`src/rtl/sort_result_serializer_if.sv`:
```
// Handshake bundle for sort_result_serializer:
// a 4-element sorted group in, a serial element stream out.
interface sort_result_serializer_if #(
    parameter int DATA_W = 8
);
    logic              in_valid;
    logic              in_ready;
    logic [DATA_W-1:0] max;
    logic [DATA_W-1:0] second_max;
    logic [DATA_W-1:0] second_min;
    logic [DATA_W-1:0] min;
    logic              descending;
    logic              out_valid;
    logic              out_ready;
    logic [DATA_W-1:0] out_data;
    logic              out_last;

    modport master (
        output in_valid, max, second_max, second_min, min,
        output descending, out_ready,
        input  in_ready, out_valid, out_data, out_last
    );

    modport slave (
        input  in_valid, max, second_max, second_min, min,
        input  descending, out_ready,
        output in_ready, out_valid, out_data, out_last
    );
endinterface

```
`src/rtl/sort_result_serializer.sv`:
```
// Buffers sorted 4-element groups and streams them one element per beat,
// checking each accepted group for correct ordering.
module sort_result_serializer #(
    parameter int DATA_W = 8,
    parameter int DEPTH  = 4
) (
    input  logic                         clk,
    input  logic                         rst,
    sort_result_serializer_if.slave      bus,
    output logic                         order_err,
    input  logic                         err_clr,
    output logic [$clog2(DEPTH+1)-1:0]   fifo_count
);
    localparam int CW = $clog2(DEPTH + 1);
    localparam int PW = $clog2(DEPTH);

    typedef struct packed {
        logic              desc;
        logic [DATA_W-1:0] mx;
        logic [DATA_W-1:0] smx;
        logic [DATA_W-1:0] smn;
        logic [DATA_W-1:0] mn;
    } entry_t;

    entry_t            mem [DEPTH];
    entry_t            head;
    logic [PW-1:0]     wr_ptr;
    logic [PW-1:0]     rd_ptr;
    logic [1:0]        idx;
    logic [1:0]        sel;
    logic              push;
    logic              beat;
    logic              pop;
    logic              sorted;
    logic [DATA_W-1:0] elem;

    assign bus.in_ready  = fifo_count < CW'(DEPTH);
    assign bus.out_valid = fifo_count != '0;
    assign push = bus.in_valid && bus.in_ready;
    assign beat = bus.out_valid && bus.out_ready;
    assign pop  = beat && (idx == 2'd3);

    assign sorted = (bus.max >= bus.second_max)
                 && (bus.second_max >= bus.second_min)
                 && (bus.second_min >= bus.min);

    assign head = mem[rd_ptr];
    // Descending order walks the same slots backwards: 3-idx == ~idx.
    assign sel  = head.desc ? ~idx : idx;

    always_comb begin
        elem = head.mn;
        unique case (sel)
            2'd0: elem = head.mn;
            2'd1: elem = head.smn;
            2'd2: elem = head.smx;
            2'd3: elem = head.mx;
        endcase
    end

    assign bus.out_data = bus.out_valid ? elem : '0;
    assign bus.out_last = bus.out_valid && (idx == 2'd3);

    always_ff @(posedge clk) begin
        if (push) begin
            mem[wr_ptr] <= {bus.descending, bus.max, bus.second_max,
                            bus.second_min, bus.min};
        end
    end

    always_ff @(posedge clk or negedge rst) begin
        if (!rst) begin
            wr_ptr     <= '0;
            rd_ptr     <= '0;
            idx        <= '0;
            fifo_count <= '0;
            order_err  <= 1'b0;
        end else begin
            if (push) wr_ptr <= wr_ptr + PW'(1);
            if (pop)  rd_ptr <= rd_ptr + PW'(1);
            // idx wraps 3 -> 0 on the last beat of a group.
            if (beat) idx <= idx + 2'd1;
            if (push && !pop) begin
                fifo_count <= fifo_count + CW'(1);
            end else if (pop && !push) begin
                fifo_count <= fifo_count - CW'(1);
            end
            if (push && !sorted) begin
                order_err <= 1'b1;
            end else if (err_clr) begin
                order_err <= 1'b0;
            end
        end
    end
endmodule

```
`src/flat_wrapper.sv`:
```
// flat-port wrapper written by rule: the top's interface ports become plain ports
module sort_result_serializer_flat 
#(
    parameter int DATA_W = 8,
    parameter int DEPTH  = 4
)
  (clk, rst, order_err, err_clr, fifo_count, bus_in_valid, bus_max, bus_second_max, bus_second_min, bus_min, bus_descending, bus_out_ready, bus_in_ready, bus_out_valid, bus_out_data, bus_out_last);
  sort_result_serializer_if #(.DATA_W(DATA_W)) bus_i ();
  input  logic clk;
  input  logic rst;
  output logic order_err;
  input  logic err_clr;
  output logic [$clog2(DEPTH+1)-1:0] fifo_count;
  input wire logic [$bits(bus_i.in_valid)-1:0] bus_in_valid;
  input wire logic [$bits(bus_i.max)-1:0] bus_max;
  input wire logic [$bits(bus_i.second_max)-1:0] bus_second_max;
  input wire logic [$bits(bus_i.second_min)-1:0] bus_second_min;
  input wire logic [$bits(bus_i.min)-1:0] bus_min;
  input wire logic [$bits(bus_i.descending)-1:0] bus_descending;
  input wire logic [$bits(bus_i.out_ready)-1:0] bus_out_ready;
  output wire logic [$bits(bus_i.in_ready)-1:0] bus_in_ready;
  output wire logic [$bits(bus_i.out_valid)-1:0] bus_out_valid;
  output wire logic [$bits(bus_i.out_data)-1:0] bus_out_data;
  output wire logic [$bits(bus_i.out_last)-1:0] bus_out_last;
  assign bus_i.in_valid = bus_in_valid;
  assign bus_i.max = bus_max;
  assign bus_i.second_max = bus_second_max;
  assign bus_i.second_min = bus_second_min;
  assign bus_i.min = bus_min;
  assign bus_i.descending = bus_descending;
  assign bus_i.out_ready = bus_out_ready;
  assign bus_in_ready = bus_i.in_ready;
  assign bus_out_valid = bus_i.out_valid;
  assign bus_out_data = bus_i.out_data;
  assign bus_out_last = bus_i.out_last;
  sort_result_serializer #(.DATA_W(DATA_W), .DEPTH(DEPTH)) u_core (.clk(clk), .rst(rst), .bus(bus_i), .order_err(order_err), .err_clr(err_clr), .fifo_count(fifo_count));
endmodule
```
`config.mk`:
```
export PLATFORM = ihp-sg13g2
export DESIGN_NAME = sort_result_serializer_flat
export DESIGN_NICKNAME = d
export VERILOG_FILES = /design/src/rtl/sort_result_serializer_if.sv /design/src/rtl/sort_result_serializer.sv /design/src/flat_wrapper.sv
export SDC_FILE = /design/constraint.sdc
export NUM_CORES = 1
export LEC_CHECK = 0
export BUFFER_PORTS_ARGS = -buffer_cell sg13g2_buf_2
export CAP_MARGIN = 40
export CORE_ASPECT_RATIO = 1.1
export CORE_MARGIN = 25
export CORE_UTILIZATION = 64
export CTS_CLUSTER_DIAMETER = 80
export DETAILED_ROUTE_END_ITERATION = 10
export GPL_TIMING_DRIVEN = 0
export PLACE_DENSITY_LB_ADDON = 0.2
export SYNTH_ARGS = -nofsm -noshare
export SYNTH_HDL_FRONTEND = slang
export SYNTH_SLANG_ARGS = --single-unit
```
`constraint.sdc`:
```
create_clock -name clk -period 3.8 [get_ports clk]
set_clock_uncertainty 0.1 [all_clocks]
set_input_delay 0.19 -clock clk [delete_from_list [all_inputs] [get_ports clk]]
set_output_delay 0.19 -clock clk [all_outputs]
set_load 0.01 [all_outputs]
```
==> results.ini, run 1 <==
[drt]
route.detailed.drc = 0
wl_um = 25500
route.detailed.wl_per_inst_um = 33.2
postRouteAntennaNets = 0
first_pass_iters = 4
num_vias = 4735
drt_iter0_drc = 250
vias_per_cell = 6.17

[final_layout]
nets = 794
final_common_cell = dfrbpq_1
area.growth.synth_to_final_pct = 27.6
final_area_um2 = 16100
final_cell_mix = dfrbpq_1 (142), mux2_1 (132), tiehi (132)
drive_above_1_share_pct = 15.2
num_antenna_cells = 0
nFillCells = 585
final-instance-count-excl-fill = 768

[min_path]
holdCritPathClass = input pin to flop
hold_end = u_core.mem[1][5]$_DFFE_PP_
min_path_cells = 2
min_from = bus_min[5]

[power_and_ir_drop]
p_leak_nw = 344
pwr-share-seq_pct = 45.6
switchingPower_mw = 1.63
switching_share_pct = 22.6
ir_drop_v = 0.00326
powerDensity_nw_per_um2 = 447
clkPwrFrac_pct = 25.1
p_int_mw = 5.57
combPwrFrac_pct = 29.3

[timing]
grt_setup_unrepaired = no
fin_ws_ns = 1.57
final.min_clock_period_ns = 2.23
slew_headroom_pct = 81.5
hold-worst-slack_ns = 0.0284
setup_viol = 0
setup_tns_ns = 0
drv_fanout = 1
fmax_mhz = 448
fin_crit_sh_pct = 58.7
hold_violations = 0
tightest_slew_ns = 0.465
final_max_slew_viol_count = 0

[die]
dieArea_um2 = 36300
core-area_um2 = 19200
die_w_um = 184
die_h_um = 197
initial_core_util_pct = 65.9
rows = 38
io_pins = 53
num_tap_cells = 0

[logic_synthesis]
synth-seq-cells = 142
synth.area.top_cells = dfrbpq_1 (55%), mux2_1 (19%), mux4_1 (12%)
syn_inst = 486
syn-cell-area_um2 = 12600
ys_types = 30
synth_top_area_share_pct = 55.1
yosys_warnings = 1
syn_avg_cell_area_um2 = 26.0
ys_seq_area_share_pct = 55.1
synth.largest_area_cell = dfrbpq_1

[placed_design]
portBuffers = 39
place_hpwl_um = 18700
dp.cells = 678
pre_cts_slack_ns = 1.94
dpl_cell_area_um2 = 14100
gp_congestion = 0.486

[global_route]
antenna_found_initial = 0
overflow = 0
track_usage_pct = 9.68
grt_pass1_vias = 5078
grt_max_degree = 17
grt_pass1_wl_um = 38700

[setup_path]
rr_worst_depth = 7
critPathKind = flop to primary output
critPathRequiredTime_ns = 3.51
critPathLaunchType = flop
arrival_ns = 1.94
startpoint = u_core.rd_ptr[0]$_DFFE_PN0P_
end_kind = primary output
r2r_start = u_core.fifo_count[2]$_DFFE_PN0P_
rrSetupSlack_ns = 2.10
critPathMaxFanout = 8
regToRegEndpoint = u_core.mem[2][3]$_DFFE_PP_

[clocking]
cts_tree = done
cts_resized = 0
clock-root-buffer = buf_8
path_clk_slew_ns = 0.03
cts_sinks = 142
cts_buffers = 49
clockBufferDepth = 3
postCtsSetupRepairBufs = 0
postCtsHoldBufs = 26
clock_latency_ns = 0.37
htree_levels = 5

[outcome]
violations = max-fanout violations
status = complete, but fails checks

[run]
cap_violations = 0

-- how the worst max path moves through the flow --
stage,slack [ns],cells past startpoint,end
final,1.57,8,bus_out_data[1]
after global routing,1.44,8,bus_out_data[2]
after CTS,1.54,8,bus_out_data[1]
after detailed placement,1.94,8,bus_out_data[1]
after global placement,2.14,7,bus_out_data[5]
after floorplan,2.44,7,bus_out_data[0]
-- stage by stage --
stage,power [mW],utilization [%]
2_1_floorplan,4.76,-
3_5_place_dp,5.37,73.5
4_1_cts,7.20,84.0
3_3_place_gp,5.27,72.7
5_1_grt,7.46,84.1
6_report,7.20,84.1
-- per-layer routing --
| layer | wire [um] | share of wire, % | track usage [%] | up-vias |
|---|---|---|---|---|
| Metal1 | - | - | - | 2341 |
| Metal4 | 1180 | 4.6 | 0.591 | 2 |
| Metal5 | 5 | 0.020 | 0 | - |
| Metal3 | 10500 | 41 | 14.4 | 148 |
| Metal2 | 13800 | 54 | 24.9 | 2244 |
-- layout make-up --
type                       count  area [um^2]  share of cell area [%]
buffer                        41          552                    3.42
clock buffer                  49         1500                    9.33
clock inverter                14         76.2                   0.473
inverter                      26          142                   0.878
multi-input combinational    276         4970                    30.9
sequential                   142         6960                    43.2
tie                          132          958                    5.95
timing repair buffer          88          954                    5.92
-- worst max-delay path, stage by stage (launching register included) --
cell and delay (ns):
dfrbpq_1 0.21, buf_16 0.11, buf_2 0.12, buf_1 0.39
mux4_1 0.37, mux4_1 0.21, nand2_1 0.04, inv_1 0.04
buf_2 0.08
-- kinds of logic (layout without fill, tap and decap cells) --
logic type	Yosys count	count (layout)	synth area share, %
multiplexers	173	173	31.3
other	1	132	0.0575
AND/OR/NAND/NOR	63	63	4.38
flip-flops	142	142	55.1
XOR/XNOR	11	11	1.26
AO/OA/AOI/OAI	29	29	2.38
buffers and inverters	67	218	5.49
-- synthesized netlist by cell type --
library cell,count
o21ai_1,12
inv_1,26
buf_16,1
mux2_1,132
nor3_1,9
a221oi_1,5
xor2_1,3
buf_1,14
nand4_1,1
nor2_1,10
buf_4,7
buf_8,9
tiehi,1
or3_1,1
nor4_1,1
a21oi_1,6
nor2b_1,5
xnor2_1,8
a22oi_1,6
dfrbpq_1,142
nand2b_1,8
and3_1,3
buf_2,10
or4_1,1
nand3_1,3
mux4_1,41
nand2_2,1
nand2_1,18
nor2b_2,1
nand3b_1,1
-- sequential cells by signal (all words and copies together) (netlist names) --
| name | cells |
|---|---|
| u_core.rd_ptr | 2 |
| u_core.fifo_count | 3 |
| u_core.idx | 2 |
| u_core.mem | 132 |
| u_core.wr_ptr | 2 |
| u_core.order_err | 1 |
-- power groups by stage --
stage          clock (mW)  combinational [mW]  sequential (mW)
4_1_cts              1.81                2.12             3.28
5_1_grt              1.89                2.24             3.33
6_report             1.81                2.11             3.28
3_5_place_dp            0                2.08             3.29
3_3_place_gp            0                2.02             3.25
2_1_floorplan           0                1.57             3.19
Note: power is estimated with default switching activity, not from simulation.
==> inputs of run 2 (changes only) <==
--- a/config.mk
+++ b/config.mk
@@ -5,11 +5,12 @@
 export SDC_FILE = /design/constraint.sdc
 export NUM_CORES = 1
 export LEC_CHECK = 0
+export ABC_AREA = 1
 export BUFFER_PORTS_ARGS = -buffer_cell sg13g2_buf_2
 export CAP_MARGIN = 40
 export CORE_ASPECT_RATIO = 1.1
 export CORE_MARGIN = 25
-export CORE_UTILIZATION = 64
+export CORE_UTILIZATION = 54
 export CTS_CLUSTER_DIAMETER = 80
 export DETAILED_ROUTE_END_ITERATION = 10
 export GPL_TIMING_DRIVEN = 0
==> constraint.sdc (replaced) <==
create_clock -name clk -period 1.8 [get_ports clk]
set_clock_uncertainty 0.1 [all_clocks]
set_input_delay 0.09 -clock clk [delete_from_list [all_inputs] [get_ports clk]]
set_output_delay 0.09 -clock clk [all_outputs]
set_load 0.01 [all_outputs]
==> run 2 against run 1 <==
Net effect: the run ends with max-fanout violations, negative setup slack unresolved; wire length is 34% higher; final area grew 9.9%; register-to-register slack got worse by 2.0 ns; critical path type unchanged; largest cell class unchanged; highest routed layer unchanged.
==> results.ini, run 2 <==
[logic_synthesis]
syn-cell-area_um2 = 13100
ys.flop_type = dfrbpq_1
synth_most_common_cell = o21ai_1
ys_types = 25
synth.largest_area_cell = dfrbpq_1
ys_seq_area_share_pct = 52.9
yosys-top-cells-count = o21ai_1 (181), nand2_1 (173), dfrbpq_1 (142)
syn_inst = 876
synth-seq-cells = 142
yosys_warnings = 1
syn_avg_cell_area_um2 = 15.0
synth.area.top_cells = dfrbpq_1 (53%), o21ai_1 (12%), nand2_1 (9.6%)
synth_top_area_share_pct = 52.9

[timing]
setup_tns_ns = -1.14
slew_headroom_pct = 87.1
drv_fanout = 1
hold_violations = 0
final.min_clock_period_ns = 1.98
tightest_slew_ns = 0.323
fin_ws_ns = -0.180
setup_viol = 8
fin_crit_sh_pct = 110
final_max_slew_viol_count = 0
grt_setup_unrepaired = yes
fmax_mhz = 505

[drt]
top_layer = Metal5
wl_metal4_um = 3000
vias_per_cell = 5.91
route.detailed.drc = 0
drt_iter0_drc = 553
wl_um = 34200
first_pass_iters = 5
route.detailed.wl_per_inst_um = 27.9
num_vias = 7248
metal2Wirelength_um = 16600
metal3_length_um = 14500
postRouteAntennaNets = 0

[global_route]
grt_max_degree = 17
grt_pass1_vias = 6999
grt_pass1_wl_um = 50500
antenna_found_initial = 0
overflow = 0
track_usage_pct = 10.8

[clocking]
clock_latency_ns = 0.37
clockBufferDepth = 3
path_clk_slew_ns = 0.02
cts_buffers = 49
cts_sinks = 142
cts_tree = done
htree_levels = 5
clock-root-buffer = buf_8

[die]
core-area_um2 = 23500
initial_core_util_pct = 56.0
die_h_um = 214
io_pins = 53
die_w_um = 199
dieArea_um2 = 42400
rows = 42
num_tap_cells = 0

[outcome]
violations = max-fanout violations, negative setup slack
status = complete, but fails checks

[setup_path]
cp.buffers_inverters = 4
critPathRequiredTime_ns = 1.61
critPathLaunchType = flop
worstPathCellList = buf_8 > buf_16 > o21ai_1 > nand2_2 > xnor2_1 > nand2_2 > buf_2 > a21oi_2 > nor2_2 > a21oi_2 > buf_2
cpLargestDelayFamily = buffers and inverters
critPathKind = flop to primary output
crit_path_top_delay_cell = dfrbpq_2
arrival_ns = 1.79
critPathMaxFanout = 7
cpPeakStageDelay_ns = 0.19
end_kind = primary output

[final_layout]
nets = 1253
final_core_util_pct = 75.5
num_antenna_cells = 0
final-instance-count-excl-fill = 1227
regMostFlops = u_core.mem
largest_reg_flops = 132
final_common_cell = o21ai_1
area.growth.synth_to_final_pct = 34.8
reg.largest.list = u_core.mem x132, u_core.fifo_count x3
drive_above_1_share_pct = 17.7
final_cell_mix = o21ai_1 (181), nand2_1 (173), dfrbpq_1 (141)

[placed_design]
portBuffers = 52
dp.cells = 1111
gp_congestion = 0.510
place_hpwl_um = 24800

[power_and_ir_drop]
ir_drop_v = 0.0154
p_leak_nw = 502
powerDensity_nw_per_um2 = 931

[min_path]
holdCritPathClass = input pin to async pin

[run]
cap_violations = 0

-- run 2: path summary, 6_finish.rpt --
| check | from | end | cells past startpoint | slack (ns) |
|---|---|---|---|---|
| worst min-delay path | rst | u_core.wr_ptr[1]$_DFFE_PN0P_ | 2 | 0.16 |
| worst min register to register | u_core.mem[0][14]$_DFFE_PP_ | u_core.mem[0][14]$_DFFE_PP_ | 2 | 0.18 |
| max in group asynchronous | rst | u_core.order_err$_DFFE_PN0P_ | 3 | 1.14 |
| worst max-delay path | u_core.rd_ptr[0]$_DFFE_PN0P_ | bus_out_data[7] | 11 | -0.18 |
| worst max register to register | u_core.fifo_count[2]$_DFFE_PN0P_ | u_core.mem[2][24]$_DFFE_PP_ | 10 | 0.15 |
| min in group clk | err_clr | u_core.order_err$_DFFE_PN0P_ | 4 | 0.17 |
-- run 2: cell type report --
class	instances	area (um^2)
sequential	142	6960
fill	1008	5760
multi-input combinational	592	5320
timing repair buffer	157	1840
clock buffer	49	1500
tie	132	958
buffer	55	590
inverter	86	475
clock inverter	14	76.2
-- run 2: report_power, final --
part / internal (mW) / switching (mW) / total [mW]
sequential: 6.22 / 0.471 / 6.69
combinational: 2.48 / 3.49 / 5.97
clock: 2.66 / 1.17 / 3.83
total: 11.4 / 5.13 / 16.5
-- run 2: layer usage --
layer,global-route usage [%],vias to the layer above
Metal5,0,-
Metal4,0.755,4
Metal3,16.7,380
Metal2,27.2,3328
Metal1,-,3536
-- run 2: cells by family (layout without fill, tap and decap cells) --
kind of cell / count (synthesis) / after routing / synth area share (%)
AND/OR/NAND/NOR: 306 / 306 / 18.4
XOR/XNOR: 13 / 13 / 1.44
flip-flops: 142 / 142 / 52.9
buffers and inverters: 141 / 361 / 7.86
AO/OA/AOI/OAI: 273 / 273 / 19.3
other: 1 / 132 / 0.0552
-- run 2: repair_timing --
action	in CTS	in global routing
setup endpoints to repair	8	28
gates resized for setup	78	14
hold buffers	37	0
pin swaps	17	16
hold endpoints to repair	138	0
setup buffers	11	5
-- run 2: metrics by stage --
| step | area [um^2] | power [mW] | hold WS [ns] | worst slack (ns) |
|---|---|---|---|---|
| after detailed placement | 14900 | 11.5 | 0.175 | -0.326 |
| after global placement | 14600 | 11.1 | 0.175 | 0.224 |
| after CTS | 17600 | 16.2 | 0.138 | -0.145 |
| after floorplan | 14100 | 9.57 | 0.0870 | 0.583 |
| final | 17700 | 16.5 | 0.163 | -0.180 |
| after global routing | 17700 | 17.2 | 0.134 | -0.299 |
==> inputs of run 3 (changes only) <==
--- a/config.mk
+++ b/config.mk
@@ -15,6 +15,7 @@
 export DETAILED_ROUTE_END_ITERATION = 10
 export GPL_TIMING_DRIVEN = 0
 export PLACE_DENSITY_LB_ADDON = 0.2
+export SETUP_SLACK_MARGIN = 0.2
 export SYNTH_ARGS = -nofsm -noshare
 export SYNTH_HDL_FRONTEND = slang
 export SYNTH_SLANG_ARGS = --single-unit
==> run 3 against run 2 <==
Net effect: the flow still finishes with violations (max-fanout violations, negative setup slack); wire length rose by 1.1%; register-to-register slack improved by 0.15 ns; maximum frequency rose by 1.7%; clock power hardly changed; final cell count rose by 0.33%; combinational power barely moved; flip-flop and latch count unchanged; first-iteration DRC count increased by 1.4%; total power grew 0.26%; critical endpoint unchanged.
==> results.ini, run 3 (synthesis results as in run 2) <==
[timing]
hold-worst-slack_ns = 0.162
fin_crit_sh_pct = 108
setup_tns_ns = -1.04
hold_violations = 0
tightest_slew_ns = 0.320
fin_ws_ns = -0.148
drv_fanout = 1
grt_setup_unrepaired = yes
slew_headroom_pct = 87.2
fmax_mhz = 513
final.min_clock_period_ns = 1.95
setup_viol = 8
final_max_slew_viol_count = 0

[power_and_ir_drop]
p_leak_nw = 499
powerDensity_nw_per_um2 = 927
ir_drop_v = 0.0152

[setup_path]
startpoint = u_core.rd_ptr[0]$_DFFE_PN0P_
endpoint = bus_out_data[7]
cpPeakStageDelay_ns = 0.20
crit_path_top_delay_cell = xnor2_1
worstPathCellList = buf_8 > buf_16 > o21ai_1 > nand2_2 > xnor2_1 > nand2_2 > buf_2 > a21oi_2 > nor2_2 > a21oi_2 > buf_2
critPathLaunchType = flop
regToRegEndpoint = u_core.mem[3][10]$_DFFE_PP_
critPathRequiredTime_ns = 1.61
rr_worst_depth = 9
arrival_ns = 1.76
rrSetupSlack_ns = 0.30
critPathKind = flop to primary output
r2r_start = u_core.fifo_count[2]$_DFFE_PN0P_
end_kind = primary output
critPathMaxFanout = 7

[die]
initial_core_util_pct = 56.0
dieArea_um2 = 42400
die_w_um = 199
rows = 42
io_pins = 53
core-area_um2 = 23500
num_tap_cells = 0
die_h_um = 214

[drt]
drt_iter0_drc = 561
metal2Wirelength_um = 16700
wl_um = 34600
num_vias = 7182
vias_per_cell = 5.83
route.detailed.drc = 0
postRouteAntennaNets = 0
first_pass_iters = 5
wl_metal4_um = 3080
metal3_length_um = 14700
route.detailed.wl_per_inst_um = 28.1

[placed_design]
portBuffers = 52
place_hpwl_um = 24800
gp_congestion = 0.510

[final_layout]
area.growth.synth_to_final_pct = 35.7
reg.largest.list = u_core.mem x132, u_core.fifo_count x3
regMostFlops = u_core.mem
nets = 1257
final_core_util_pct = 76.0
largest_reg_flops = 132
final_cell_mix = o21ai_1 (181), nand2_1 (171), dfrbpq_1 (141)
final_common_cell = o21ai_1
num_antenna_cells = 0
drive_above_1_share_pct = 19.3

[global_route]
track_usage_pct = 10.9
grt_pass1_vias = 7017
antenna_found_initial = 0
grt_pass1_wl_um = 50900
grt_max_degree = 17
overflow = 0

[clocking]
cts_sinks = 142
clock_latency_ns = 0.37
cts_tree = done
path_clk_slew_ns = 0.02
cts_buffers = 49
clock-root-buffer = buf_8
htree_levels = 5
clockBufferDepth = 3

[outcome]
violations = max-fanout violations, negative setup slack
status = complete, but fails checks

[run]
cap_violations = 0

[min_path]
holdCritPathClass = input pin to async pin

==> run 3: cell types whose count changed in the layout (fill, tap and decap cells not counted) <==
cell,previous run,this run
a21oi_1,54,53
dlygate4sd3_1,37,41
inv_1,98,96
buf_4,23,24
a21oi_2,32,33
buf_2,75,89
nand2_1,173,171
nand2_2,6,8
nor2_1,23,22
inv_2,1,3
buf_1,63,48
nor2_2,14,15
==> run 3: worst max-delay path: cells and delay by family, from the launching register on <==
| family | cells | cell delay (ns) |
|---|---|---|
| buffers and inverters | 4 | 0.37 |
| AND/OR/NAND/NOR | 3 | 0.34 |
| AO/OA/AOI/OAI | 3 | 0.29 |
| XOR/XNOR | 1 | 0.20 |
| flip-flops | 1 | 0.19 |
==> run 3: repair_timing <==
action,4_1_cts,5_1_grt
setup buffers,11,5
endpoints found under the hold margin,138,0
hold buffers,41,0
cloned,0,0
setup endpoints to repair,89,46
gates resized for setup,86,28
pin swaps,17,17
==> run 3: how the worst min path moves through the flow <==
stage | from | end | slack (ns) | depth (start not counted)
final | rst | u_core.wr_ptr[1]$_DFFE_PN0P_ | 0.16 | 2
after global routing | rst | u_core.wr_ptr[1]$_DFFE_PN0P_ | 0.13 | 2
after CTS | rst | u_core.wr_ptr[1]$_DFFE_PN0P_ | 0.14 | 2
after detailed placement | rst | u_core.wr_ptr[1]$_DFFE_PN0P_ | 0.17 | 1
after global placement | u_core.mem[1][14]$_DFFE_PP_ | u_core.mem[1][14]$_DFFE_PP_ | 0.18 | 2
after floorplan | rst | u_core.fifo_count[0]$_DFFE_PN0P_ | 0.09 | 0
==> run 3: through the flow <==
| step | instance area [um^2] | instances | total power [mW] | setup slack (ns) |
|---|---|---|---|---|
| final | 17800 | 1231 | 16.5 | -0.148 |
| after global placement | 14600 | 1059 | 11.1 | 0.224 |
| after detailed placement | 14900 | 1111 | 11.5 | -0.326 |
| after CTS | 17700 | 1226 | 16.2 | -0.145 |
| after global routing | 17800 | 1231 | 17.3 | -0.274 |
| after floorplan | 14100 | 1007 | 9.57 | 0.583 |
==> run 3: metal layers <==
metal | track usage [%] | part of all wire, %
Metal4 | 0.892 | 8.9
Metal3 | 16.9 | 43
Metal2 | 27.1 | 48
Metal5 | 0 | 0.14
==> run 3: layout make-up <==
class                   count  area [um^2]
repair buffers            161         1940
clock inverters            14         76.2
tie cells                 132          958
plain buffers              55          590
flip-flops and latches    142         6960
inverters                  86          479
clock buffers              49         1500
fillers                   999         5640
multi-input cells         592         5330
==> run 3: power breakdown <==
| part | internal (mW) | switching (mW) | total [mW] |
|---|---|---|---|
| combinational | 2.51 | 3.48 | 6.00 |
| sequential | 6.22 | 0.470 | 6.69 |
| clock | 2.66 | 1.19 | 3.85 |
